## src/rtl/stereo_mult_pkg.sv

```systemverilog
// rtl/stereo_mult_pkg.sv - widths, FSM states and defaults shared by the stereo multiplier scheduler
package stereo_mult_pkg;

    localparam int SAMPLE_W            = 18;
    localparam int GAIN_W              = 5;
    localparam int PROD_W              = 23;
    localparam int DEFAULT_TIMEOUT_CYC = 64;
    localparam int DEFAULT_SHIFT       = 3;

    typedef enum logic [2:0] {
        IDLE,
        ISSUE_S,
        GUARD_S,
        WAIT_S,
        ISSUE_D,
        GUARD_D,
        WAIT_D,
        COMMIT
    } state_t;

endpackage

```

## src/rtl/stereo_mult_scheduler_prod_scale.sv

```systemverilog
// rtl/stereo_mult_scheduler_prod_scale.sv - floor shift of a product to sample width; STEREO_MULT_SATURATE_EN clamps instead of wrapping
module prod_scale
    import stereo_mult_pkg::*;
#(
    parameter int SHIFT = DEFAULT_SHIFT
) (
    input  logic signed [PROD_W-1:0]   prod,
    output logic signed [SAMPLE_W-1:0] scaled
);

`ifdef STEREO_MULT_SATURATE_EN
    logic signed [PROD_W-1:0] shifted;
    logic                     ovf;

    assign shifted = prod >>> SHIFT;
    // In range only when every bit above the sample sign bit repeats the sign
    assign ovf = shifted[PROD_W-1:SAMPLE_W-1] != {(PROD_W-SAMPLE_W+1){shifted[PROD_W-1]}};

    always_comb begin
        scaled = shifted[SAMPLE_W-1:0];
        if (ovf) begin
            scaled = {shifted[PROD_W-1], {(SAMPLE_W-1){~shifted[PROD_W-1]}}};
        end
    end
`else
    assign scaled = SAMPLE_W'(prod >>> SHIFT);
`endif

endmodule

```

## src/rtl/stereo_mult_scheduler.sv

```systemverilog
// rtl/stereo_mult_scheduler.sv - shares one 18x5 multiplier between L+R and L-R paths; STEREO_MULT_SATURATE_EN selects clamped scaling
module stereo_mult_scheduler
    import stereo_mult_pkg::*;
#(
    parameter int TIMEOUT_CYC = DEFAULT_TIMEOUT_CYC,
    parameter int SHIFT       = DEFAULT_SHIFT
) (
    input  logic                       clock,
    input  logic                       reset,
    input  logic                       clken_48,
    input  logic signed [SAMPLE_W-1:0] left,
    input  logic signed [SAMPLE_W-1:0] right,
    input  logic        [GAIN_W-2:0]   ks,
    input  logic        [GAIN_W-2:0]   kd,
    input  logic                       clear_err,
    output logic                       mult_start,
    output logic signed [SAMPLE_W-1:0] mult_a,
    output logic signed [GAIN_W-1:0]   mult_b,
    input  logic                       mult_ready,
    input  logic signed [PROD_W-1:0]   mult_r,
    output logic signed [SAMPLE_W-1:0] lpr_out,
    output logic signed [SAMPLE_W-1:0] lmr_out,
    output logic                       out_valid,
    output logic                       busy,
    output logic                       overrun,
    output logic                       timeout_err
);

    localparam int               CNT_W    = $clog2(TIMEOUT_CYC + 1);
    localparam logic [CNT_W-1:0] CNT_LAST = CNT_W'(TIMEOUT_CYC - 1);

    state_t                     state, state_nxt;
    logic signed [SAMPLE_W-1:0] left_q, right_q;
    logic        [GAIN_W-2:0]   ks_q, kd_q;
    logic                       sel_d;
    logic signed [PROD_W-1:0]   prod_s, prod_d;
    logic        [CNT_W-1:0]    tcnt;
    logic                       load_snap, capture_s, capture_d, job_abort;
    logic                       issuing, guarding, waiting;
    logic signed [SAMPLE_W:0]   sum_w, diff_w;
    logic signed [SAMPLE_W-1:0] lpr_scaled, lmr_scaled;

    // Operands come straight from the snapshot, so they hold through IDLE
    assign sum_w  = {left_q[SAMPLE_W-1], left_q} + {right_q[SAMPLE_W-1], right_q};
    assign diff_w = {left_q[SAMPLE_W-1], left_q} - {right_q[SAMPLE_W-1], right_q};
    assign mult_a = sel_d ? SAMPLE_W'(diff_w >>> 1) : SAMPLE_W'(sum_w >>> 1);
    assign mult_b = {1'b0, (sel_d ? kd_q : ks_q)};

    assign issuing    = (state == ISSUE_S) || (state == ISSUE_D);
    assign guarding   = (state == GUARD_S) || (state == GUARD_D);
    assign waiting    = (state == WAIT_S)  || (state == WAIT_D);
    assign mult_start = issuing;
    assign busy       = (state != IDLE);

    always_ff @(posedge clock or negedge reset) begin
        if (!reset) begin
            state <= IDLE;
        end else begin
            state <= state_nxt;
        end
    end

    always_comb begin
        state_nxt = state;
        load_snap = 1'b0;
        capture_s = 1'b0;
        capture_d = 1'b0;
        job_abort = 1'b0;
        case (state)
            IDLE: begin
                if (clken_48) begin
                    load_snap = 1'b1;
                    state_nxt = ISSUE_S;
                end
            end
            ISSUE_S: state_nxt = GUARD_S;
            GUARD_S: state_nxt = WAIT_S;
            WAIT_S: begin
                if (mult_ready) begin
                    capture_s = 1'b1;
                    state_nxt = ISSUE_D;
                end else if (tcnt >= CNT_LAST) begin
                    job_abort = 1'b1;
                    state_nxt = IDLE;
                end
            end
            ISSUE_D: state_nxt = GUARD_D;
            GUARD_D: state_nxt = WAIT_D;
            WAIT_D: begin
                if (mult_ready) begin
                    capture_d = 1'b1;
                    state_nxt = COMMIT;
                end else if (tcnt >= CNT_LAST) begin
                    job_abort = 1'b1;
                    state_nxt = IDLE;
                end
            end
            COMMIT:  state_nxt = IDLE;
            default: state_nxt = IDLE;
        endcase
    end

    always_ff @(posedge clock or negedge reset) begin
        if (!reset) begin
            left_q      <= '0;
            right_q     <= '0;
            ks_q        <= '0;
            kd_q        <= '0;
            sel_d       <= 1'b0;
            prod_s      <= '0;
            prod_d      <= '0;
            tcnt        <= '0;
            lpr_out     <= '0;
            lmr_out     <= '0;
            out_valid   <= 1'b0;
            overrun     <= 1'b0;
            timeout_err <= 1'b0;
        end else begin
            out_valid <= (state == COMMIT);
            if (load_snap) begin
                left_q  <= left;
                right_q <= right;
                ks_q    <= ks;
                kd_q    <= kd;
                sel_d   <= 1'b0;
            end
            if (capture_s) begin
                prod_s <= mult_r;
                sel_d  <= 1'b1;
            end
            if (capture_d) begin
                prod_d <= mult_r;
            end
            if (issuing) begin
                tcnt <= '0;
            end else if (guarding || waiting) begin
                tcnt <= tcnt + CNT_W'(1);
            end
            if (state == COMMIT) begin
                lpr_out <= lpr_scaled;
                lmr_out <= lmr_scaled;
            end
            // A set event in the same cycle as clear_err keeps the flag raised
            if (clken_48 && busy) begin
                overrun <= 1'b1;
            end else if (clear_err) begin
                overrun <= 1'b0;
            end
            if (job_abort) begin
                timeout_err <= 1'b1;
            end else if (clear_err) begin
                timeout_err <= 1'b0;
            end
        end
    end

    prod_scale #(.SHIFT(SHIFT)) u_scale_s (
        .prod   (prod_s),
        .scaled (lpr_scaled)
    );

    prod_scale #(.SHIFT(SHIFT)) u_scale_d (
        .prod   (prod_d),
        .scaled (lmr_scaled)
    );

endmodule
```

## config.mk

```make
export PLATFORM = asap7
export DESIGN_NAME = stereo_mult_scheduler
export DESIGN_NICKNAME = d
export VERILOG_FILES = /design/src/rtl/stereo_mult_pkg.sv /design/src/rtl/stereo_mult_scheduler_prod_scale.sv /design/src/rtl/stereo_mult_scheduler.sv
export SDC_FILE = /design/constraint.sdc
export NUM_CORES = 1
export LEC_CHECK = 0
export BUFFER_PORTS_ARGS = -buffer_cell BUFx3_ASAP7_75t_R
export CAP_MARGIN = 20
export CORE_MARGIN = 1.5
export CORE_UTILIZATION = 45
export CORNER = BC
export CTS_BUF_LIST = BUFx16f_ASAP7_75t_R
export DETAILED_ROUTE_END_ITERATION = 16
export PLACE_DENSITY = 0.78
export RECOVER_POWER = 100
export SYNTH_ARGS = -nofsm -noshare
export SYNTH_HDL_FRONTEND = slang
export SYNTH_SLANG_ARGS = --single-unit
```

## constraint.sdc

```tcl
# times in ps, capacitances in fF
create_clock -name clock -period 370 [get_ports clock]
set_input_delay 37 -clock clock [delete_from_list [all_inputs] [get_ports clock]]
set_output_delay 37 -clock clock [all_outputs]
set_load 2 [all_outputs]
```

==> metrics.cfg, run 1 <==
[route]
wl_per_cell_um = 1.990
routed_via_density = 6.897
drc = 0
drtAntennaViolNets = 0
drtIter0Drc = 228
wl_um = 2541
dr.pass1.iters = 4
vias = 8807

[sta]
worst_pin_slew_ps = 214.2
whs_ps = 1.880
finalCritPeriodShare_pct = 110.8
layout_min_cycle_time_ps = 410.1
fmaxAchievable_ghz = 2.438
setup_viol = 12
rsz0062_at_grt = yes
finalSetupTns_ps = -350.4
finClkSkew_ps = 9.244
final_hold_viol_count = 0
drv_slew = 0
timing.final.ws_setup_ps = -40.11
maxSlewHeadroom_pct = 33.05

[worst_setup_path]
crit_arrival_ps = 373
path_class = reg2out
max_stage_delay_ps = 53
crit_path_cell_trace = BUFx6f, AND2x2, XNOR2x2, FAx1, AND4x1, OA33x2, OA211x2, AOI211x1, OR4x1, AND3x1, XOR2x2, BUFx3
crit_buf_inv = 2
worstPathRequired_ps = 333
crit_fanout = 14
end_kind = primary output
critPathLaunchType = flip-flop
crit_slowest_cell = DFFASRHQNx1
critical_path.top_delay_family = simple AND/OR/NAND/NOR gates

[power]
powerDensity_nw_per_um2 = 34890
p_leak_nw = 81.17
combinationalPowerShare_pct = 62.3
seqPwrFrac_pct = 22.6
power_switching_mw = 2.080
clockPowerShare_pct = 15.1
p_int_mw = 3.166
peakVddDrop_mv = 25.05
swShare_pct = 39.66

[clock_network]
htree_levels = 4
clock_latency_ps = 50
path_clk_slew_ps = 10
root_buffer = BUFx16f
cts_buffers = 17
cts.sinks = 130
cts_tree = done
clock_path_buffers = 2

[place]
place_ws_ps = -3.705
routabilityCongestion = 0.5609
dpl.cell_count = 1198
portBuffers = 129
hpwl_um = 1883

[status]
violations = negative setup slack
status = finished with violations

[layout]
layout_common_cells = DFFASRHQNx1, TIEHIx1, BUFx3, BUFx2, AO21x1
area_growth_pct = 26.28
layoutNonFillerInstCount = 1277
drive_above_1_share_pct = 38.48
nNetsFinal = 1220
diodes = 0

[floorplan]
die-area_um2 = 371.2
fp.coreArea_um2 = 258.9
io_pins = 136
initial_core_util_pct = 45.99
die_y_um = 19.27
die_x_um = 19.27
rows = 59

[global_routing]
grt_pass1_vias = 8017
grt_pass1_wl_um = 4040
grt_overflow = 0
grtUsageTotal_pct = 8.328
grt_max_degree = 56

[yosys]
syn-cell-area_um2 = 119.1
yosysUniqueCellTypes = 47
synthesis.instances = 848
yosys_warnings = 1
seq_area_frac_synth_pct = 41.39
synth_flop_cell = DFFASRHQNx1
avgSynthCellArea_um2 = 0.1404
synthArstFlopShare_pct = 100.0
ys_ff_latch = 130

[flow_run]
maxCapViolCount = 0

[worst_hold_path]
hold_path_class = in2reg

## power by group through the flow
stage	registers, mW	logic, mW	clock network [mW]
2_1_floorplan	1.09	2.65	0
3_5_place_dp	1.19	3.23	0
4_1_cts	1.18	3.29	0.796
5_1_grt	1.20	3.42	0.819
3_3_place_gp	1.19	3.21	0
6_report	1.18	3.27	0.794
## metrics by stage
step	instance area, µm²	power (mW)	utilization [%]
floorplan	124.9	3.738	-
global placement	137.7	4.394	53.18
detailed placement	138.0	4.424	53.30
CTS	149.9	5.273	57.90
global route	150.4	5.437	58.07
finish	150.4	5.246	58.07
## final cells by class
class / instances / area [µm²]
Fill cell: 1292 / 108.6
Multi-Input combinational cell: 585 / 61.86
Sequential cell: 130 / 49.28
Timing Repair Buffer: 203 / 16.81
Tie cell: 131 / 5.730
Clock buffer: 17 / 5.453
Clock inverter: 15 / 4.359
Tap cell: 118 / 3.441
Inverter: 78 / 3.426
## final timing paths
| path | slack (ps) | cells past startpoint | start | end |
|---|---|---|---|---|
| setup / recovery | -40 | 12 | sel_d$_DFFE_PN0P_ | mult_a[12] |
| hold / removal | 2 | 2 | left[10] | left_q[10]$_DFFE_PN0P_ |
| setup reg to reg | 23 | 4 | state[0]$_DFFE_PN0P_ | lpr_out[5]$_DFFE_PN0P_ |
| hold reg to reg | 39 | 1 | timeout_err$_DFFE_PN0P_ | timeout_err$_DFFE_PN0P_ |
| max in group asynchronous | 171 | 5 | reset | ks_q[0]$_DFFE_PN0P_ |
| min in group asynchronous | 12 | 3 | reset | lpr_out[13]$_DFFE_PN0P_ |
## kinds of logic after synthesis
logic type / Yosys count / synth area share, %
other cells: 2 / 0.07347
simple gates: 307 / 24.06
fa+ha+maj: 10 / 1.224
flops: 130 / 41.39
xor+xnor: 37 / 5.020
compound gates: 231 / 21.59
buf+inv: 131 / 6.649
## layer usage
layer / global-route usage [%] / vias up / wire, µm
M7: 0 / - / 0
M5: 2.947 / 0 / 108
M3: 16.52 / 541 / 1253
M4: 2.991 / 87 / 283
M2: 18.46 / 4837 / 896
M6: 0 / 0 / 0
M1: - / 3342 / -
## state kept, by name (all words and copies together), names as in the netlist
| name | count |
|---|---|
| kd_q | 4 |
| ks_q | 4 |
| left_q | 18 |
| lmr_out | 18 |
| lpr_out | 18 |
| out_valid | 1 |
| overrun | 1 |
| prod_d | 18 |
| prod_s | 18 |
| right_q | 18 |
| sel_d | 1 |
| state | 3 |
| tcnt | 7 |
| timeout_err | 1 |
## what timing repair did
action | 4_1_cts | 5_1_grt
hold buffers | 17 | 18
pin swaps | 22 | 4
resized for setup | 3 | 0
setup buffers | 8 | 3
endpoints found under the hold margin | 39 | 26
cloned | 1 | 0
setup endpoints to repair | 12 | 12
## Yosys cell counts, types with 6 or more instances
library cell / n / share of area (%)
AND2x2: 29 / 2.1
AND3x1: 20 / 1.5
AND4x1: 23 / 2.0
AO21x1: 85 / 6.2
AO221x1: 6 / 0.73
AOI21x1: 12 / 1.2
BUFx2: 41 / 2.5
BUFx6f: 8 / 0.98
DFFASRHQNx1: 130 / 41
INVx1: 78 / 2.9
MAJx2: 8 / 0.88
NAND2x1: 78 / 5.7
NOR2x1: 77 / 5.7
OA211x2: 14 / 1.4
OA21x2: 72 / 6.2
OAI21x1: 10 / 0.98
OR2x2: 25 / 1.8
OR3x1: 23 / 1.7
OR4x1: 7 / 0.60
OR5x1: 8 / 0.78
XNOR2x2: 22 / 3.0
XOR2x2: 12 / 1.6
Note: power is estimated with default switching activity, not from simulation.
==> run 2, diff against run 1 <==
Settings changed: GPL_TIMING_DRIVEN set to 0, SETUP_SLACK_MARGIN set to 20.0.
==> metrics.cfg, run 2 (synthesis gave the netlist of run 1 again) <==
[sta]
final_hold_viol_count = 0  ; unchanged
fmaxAchievable_ghz = 2.364  ; -3.1%
setup_viol = 13  ; +1
worst_pin_slew_ps = 208.6  ; -5.608 ps
drv_slew = 0  ; unchanged
whs_ps = 0.9141  ; -0.9662 ps
finalSetupTns_ps = -522.2  ; -171.9 ps
finalCritPeriodShare_pct = 114.4  ; +3.5 points
rsz0062_at_grt = yes
timing.final.ws_setup_ps = -53.10  ; -12.99 ps
layout_min_cycle_time_ps = 423.1  ; +12.99 ps
maxSlewHeadroom_pct = 34.80  ; +1.8 points
finClkSkew_ps = 4.503  ; -4.741 ps

[clock_network]
clock_latency_ps = 48  ; -2 ps
path_clk_slew_ps = 11  ; about the same
cts.sinks = 130  ; unchanged
htree_levels = 4  ; unchanged
clock_path_buffers = 2  ; unchanged
cts_tree = done
cts_buffers = 17  ; unchanged
root_buffer = BUFx16f

[floorplan]
io_pins = 136  ; unchanged
initial_core_util_pct = 45.99  ; unchanged
die-area_um2 = 371.2  ; unchanged
fp.coreArea_um2 = 258.9  ; unchanged
die_x_um = 19.27  ; unchanged
die_y_um = 19.27  ; unchanged
rows = 59  ; unchanged

[place]
portBuffers = 129  ; unchanged
dpl_cell_area_um2 = 140.2  ; +1.6%
place_ws_ps = -40.22  ; -36.52 ps
hpwl_um = 2031  ; +7.8%
routabilityCongestion = 0.5793  ; +3.3%

[worst_setup_path]
crit_fanout = 5  ; -9
critPathLaunchType = flip-flop
end_kind = primary output
crit_arrival_ps = 386  ; +13 ps
worstPathRequired_ps = 333  ; about the same
path_class = reg2out

[route]
dr.pass1.iters = 3  ; -1
drtAntennaViolNets = 0  ; unchanged
wl_um = 2646  ; +4.1%
wl_per_cell_um = 2.054  ; +3.2%
drc = 0  ; unchanged
drtIter0Drc = 206  ; -9.6%
routed_via_density = 6.929  ; +0.46%
vias = 8924  ; +1.3%

[global_routing]
grtUsageTotal_pct = 8.623  ; +0.29 points
busiest_layer = M2
grt_pass1_vias = 8023  ; +0.075%
grtUsagem4_pct = 2.748  ; -0.24 points
grt_pass1_wl_um = 4131  ; +2.3%
grt_max_degree = 56  ; unchanged
grt_overflow = 0  ; unchanged
use_m3_pct = 17.27  ; +0.75 points
groute.layer.m2.usage_pct = 19.34  ; +0.88 points

[power]
peakVddDrop_mv = 22.94  ; -8.4%
p_leak_nw = 82.08  ; +1.1%
powerDensity_nw_per_um2 = 34950  ; +0.19%

[layout]
final_core_util_pct = 58.26  ; +0.19 points
design_area_um2 = 150.9  ; +0.33%
drive_above_1_share_pct = 38.97  ; +0.49 points
nNetsFinal = 1231  ; +0.90%
layout_common_cells = DFFASRHQNx1, TIEHIx1, BUFx2, BUFx3, AO21x1
nFillCells = 1321  ; +2.2%
area_growth_pct = 26.69
diodes = 0  ; unchanged

[status]
violations = negative setup slack
status = finished with violations

[worst_hold_path]
hold_path_class = in2reg

[flow_run]
maxCapViolCount = 0  ; unchanged

run 2: path summary, 6_finish.rpt:
check / startpoint / end / slack (ps) / depth (start not counted)
max: sel_d$_DFFE_PN0P_ / mult_a[12] / -53 / 15
min reg2reg: overrun$_DFFE_PN0P_ / overrun$_DFFE_PN0P_ / 39 / 1
max in group asynchronous: reset / right_q[6]$_DFFE_PN0P_ / 151 / 4
min in group asynchronous: reset / lpr_out[12]$_DFFE_PN0P_ / 5 / 2
max reg2reg: state[1]$_DFFE_PN0P_ / prod_d[14]$_DFFE_PN0P_ / 138 / 8
min: left[2] / left_q[2]$_DFFE_PN0P_ / 0.9 / 2
run 2: timing repair:
item / in CTS / in global routing
resized for setup: 4 / 0
pin swaps: 19 / 6
endpoints found under the hold margin: 29 / 12
hold buffers: 7 / 12
setup buffers: 10 / 1
setup endpoints to repair: 16 / 15
run 2: where the power goes:
part	switching [mW]	internal, mW
sequential	0.194	0.910
combinational	1.58	1.82
clock	0.317	0.458
total	2.09	3.19
run 2: final cells by class:
cell class / instances / area (µm²) / share of cell area (%)
Inverter: 78 / 3.426 / 2.271
Timing Repair Buffer: 161 / 13.11 / 8.689
Sequential cell: 130 / 49.28 / 32.67
Buffer: 53 / 4.826 / 3.199
Clock inverter: 15 / 3.747 / 2.484
Multi-Input combinational cell: 585 / 61.85 / 41.00
Clock buffer: 17 / 5.453 / 3.615
Tie cell: 131 / 5.730 / 3.798
Tap cell: 118 / 3.441 / 2.281
run 2: stage by stage:
step | instances | total power, mW
finish | 1288 | 5.273
global route | 1288 | 5.461
CTS | 1275 | 5.323
detailed placement | 1226 | 4.468
global placement | 1224 | 4.442
floorplan | 977 | 3.740
run 2: critical path: stages (launching register included):
cell and delay, ps:
DFFASRHQNx1 45, BUFx6f 18, BUFx12f 13, NAND2x2 6, XNOR2x2 23, FAx1 21, FAx1 22, BUFx3 21
AND4x1 23, OA33x2 21, OA211x2 23, AOI211x1 21, OR4x1 30, AND3x1 14, XOR2x2 23, BUFx3 13
run 2: per-layer routing:
metal  part of all wire (%)  wire length (µm)
M7                        0                 0
M6                        0                 0
M5                      4.5               120
M4                       11               281
M3                       49              1307
M2                       35               936
==> run 3, diff against run 2 <==
Settings changed: CORE_UTILIZATION 45 to 53, PLACE_DENSITY 0.78 to 0.88.
==> metrics.cfg, run 3 (synthesis gave the netlist of run 1 again) <==
[route]
vias = 9105  ; +2.0%
routed_via_density = 7.080  ; +2.2%
wl_per_cell_um = 2.105  ; +2.5%
dr.pass1.iters = 5  ; +2
wl_um = 2707  ; +2.3%
drtAntennaViolNets = 0  ; unchanged
drc = 0  ; unchanged
drtIter0Drc = 219  ; +6.3%

[power]
finalPower_mw = 5.307  ; +0.63%
clockPowerShare_pct = 14.6  ; about the same
powerDensity_nw_per_um2 = 35140  ; +0.54%
p_int_mw = 3.198  ; +0.36%
peakVddDrop_mv = 19.45  ; -15%
power_switching_mw = 2.109  ; +1.1%
p_leak_nw = 82.47  ; +0.47%
seqPwrFrac_pct = 20.9  ; about the same
swShare_pct = 39.74  ; +0.16 points
combinationalPowerShare_pct = 64.5  ; about the same

[sta]
worst_pin_slew_ps = 212.8  ; +4.159 ps
drv_slew = 0  ; unchanged
final_hold_viol_count = 0  ; unchanged
timing.final.ws_setup_ps = -57.23  ; -4.131 ps
finClkSkew_ps = 8.501  ; +3.998 ps
finalCritPeriodShare_pct = 115.5  ; +1.1 points
maxSlewHeadroom_pct = 33.50  ; -1.3 points
setup_viol = 13  ; unchanged
layout_min_cycle_time_ps = 427.2  ; +4.131 ps
finalSetupTns_ps = -605.3  ; -83.02 ps
rsz0062_at_grt = yes
fmaxAchievable_ghz = 2.341  ; -0.97%

[floorplan]
io_pins = 136  ; unchanged
die-area_um2 = 323.6  ; -13%
rows = 55  ; -6.8%
fp.coreArea_um2 = 222.1  ; -14%
die_x_um = 17.99  ; -6.6%
initial_core_util_pct = 53.61  ; +7.6 points
die_y_um = 17.99  ; -6.6%

[clock_network]
cts_tree = done
htree_levels = 4  ; unchanged
root_buffer = BUFx16f
clock_path_buffers = 2  ; unchanged
clock_latency_ps = 50  ; +2 ps
cts.sinks = 130  ; unchanged
path_clk_slew_ps = 11  ; about the same
cts_buffers = 17  ; unchanged

[worst_setup_path]
crit_slowest_cell = DFFASRHQNx1
crit_arrival_ps = 390  ; +4 ps
path_class = reg2out
crit_path_cell_trace = BUFx6f, BUFx12f, NAND2x2, XNOR2x2, FAx1, BUFx3, AO221x1, AND5x1, OA211x2, OA31x2, OA31x2, OA21x2, XNOR2x2, BUFx3
critPathLaunchType = flip-flop
worstPathRequired_ps = 333  ; about the same
crit_fanout = 4  ; -1
max_stage_delay_ps = 45  ; about the same
end_kind = primary output

[layout]
drive_above_1_share_pct = 39.29  ; +0.31 points
nNetsFinal = 1237  ; +0.49%
layout_common_cells = DFFASRHQNx1, TIEHIx1, BUFx2, BUFx3, AO21x1
area_growth_pct = 26.82  ; about the same
final_core_util_pct = 67.98  ; +9.7 points
diodes = 0  ; unchanged
nFillCells = 1025  ; -22%

[global_routing]
grt_overflow = 0  ; unchanged
grt_max_degree = 61  ; +8.9%
grt_pass1_vias = 8395  ; +4.6%
grtUsageTotal_pct = 9.979  ; +1.4 points
grt_pass1_wl_um = 4216  ; +2.1%

[status]
violations = negative setup slack
status = finished with violations

[place]
routabilityCongestion = 0.5665  ; -2.2%
portBuffers = 129  ; unchanged
hpwl_um = 1995  ; -1.7%
place_ws_ps = -40.24  ; -0.01380 ps

[worst_hold_path]
hold_path_class = in2reg

[flow_run]
maxCapViolCount = 0  ; unchanged

-- run 3: changes by cell type in the layout (fill, tap and decap cells not counted), sizes merged --
cell	before	now
BUF	231	237
CKINVDC	10	9
INV	83	84
-- run 3: area by class of cell --
class / instances / area, µm² / area share [%]
clock buffers: 17 / 5.453 / 3.611
inverters: 78 / 3.426 / 2.269
tie cells: 131 / 5.730 / 3.795
plain buffers: 53 / 4.826 / 3.196
flip-flops and latches: 130 / 49.28 / 32.63
clock inverters: 15 / 3.616 / 2.395
well taps: 110 / 3.208 / 2.124
repair buffers: 167 / 13.62 / 9.018
multi-input cells: 585 / 61.85 / 40.96
-- run 3: critical path: cells and delay by family, from the launching register on --
family / cells / cell delay (ps)
AO/OA/AOI/OAI: 5 / 110
XOR/XNOR: 2 / 51
adder cells (fa/ha/maj): 1 / 29
buffers and inverters: 4 / 65
flip-flops: 1 / 45
AND/OR/NAND/NOR: 2 / 39
-- run 3: layer usage --
metal	routed length, µm	global-route usage, %
M6	0	0
M7	0	0
M3	1429	21.50
M4	332	3.433
M2	842	20.67
M5	103	2.955
-- run 3: power by group through the flow --
stage          sequential (mW)  combinational, mW  clock (mW)
3_5_place_dp              1.11               3.35           0
6_report                  1.11               3.42       0.776
5_1_grt                   1.12               3.55       0.800
4_1_cts                   1.11               3.42       0.778
3_3_place_gp              1.11               3.32           0
2_1_floorplan             1.09               2.65           0
-- run 3: final timing paths --
kind                                      start                      end  slack (ps)  depth (start not counted)
max in group asynchronous                 reset    left_q[5]$_DFFE_PN0P_         216                          3
hold / removal                        mult_r[9]    prod_s[9]$_DFFE_PN0P_         0.2                          2
hold reg to reg             overrun$_DFFE_PN0P_      overrun$_DFFE_PN0P_          39                          1
setup / recovery              sel_d$_DFFE_PN0P_               mult_a[15]         -57                         14
min in group asynchronous                 reset  lpr_out[13]$_DFFE_PN0P_           9                          2
setup reg to reg           state[1]$_DFFE_PN0P_    prod_d[9]$_DFFE_PN0P_         132                          8
-- run 3: what timing repair did --
action	4_1_cts	5_1_grt
endpoints found under the hold margin	45	8
pin swaps	18	8
setup buffers	8	4
endpoints found under the setup margin	16	15
gates resized for setup	4	0
cloned	0	0
hold buffers	16	8
-- run 3: metrics by stage --
stage	cell area [µm²]	hold WS, ps	cells
after CTS	151.2	0.04368	1274
after detailed placement	140.0	38.73	1218
after floorplan	124.9	20.10	977
after global placement	139.4	38.51	1216
final	151.0	0.2428	1286
after global routing	151.0	0.06527	1286
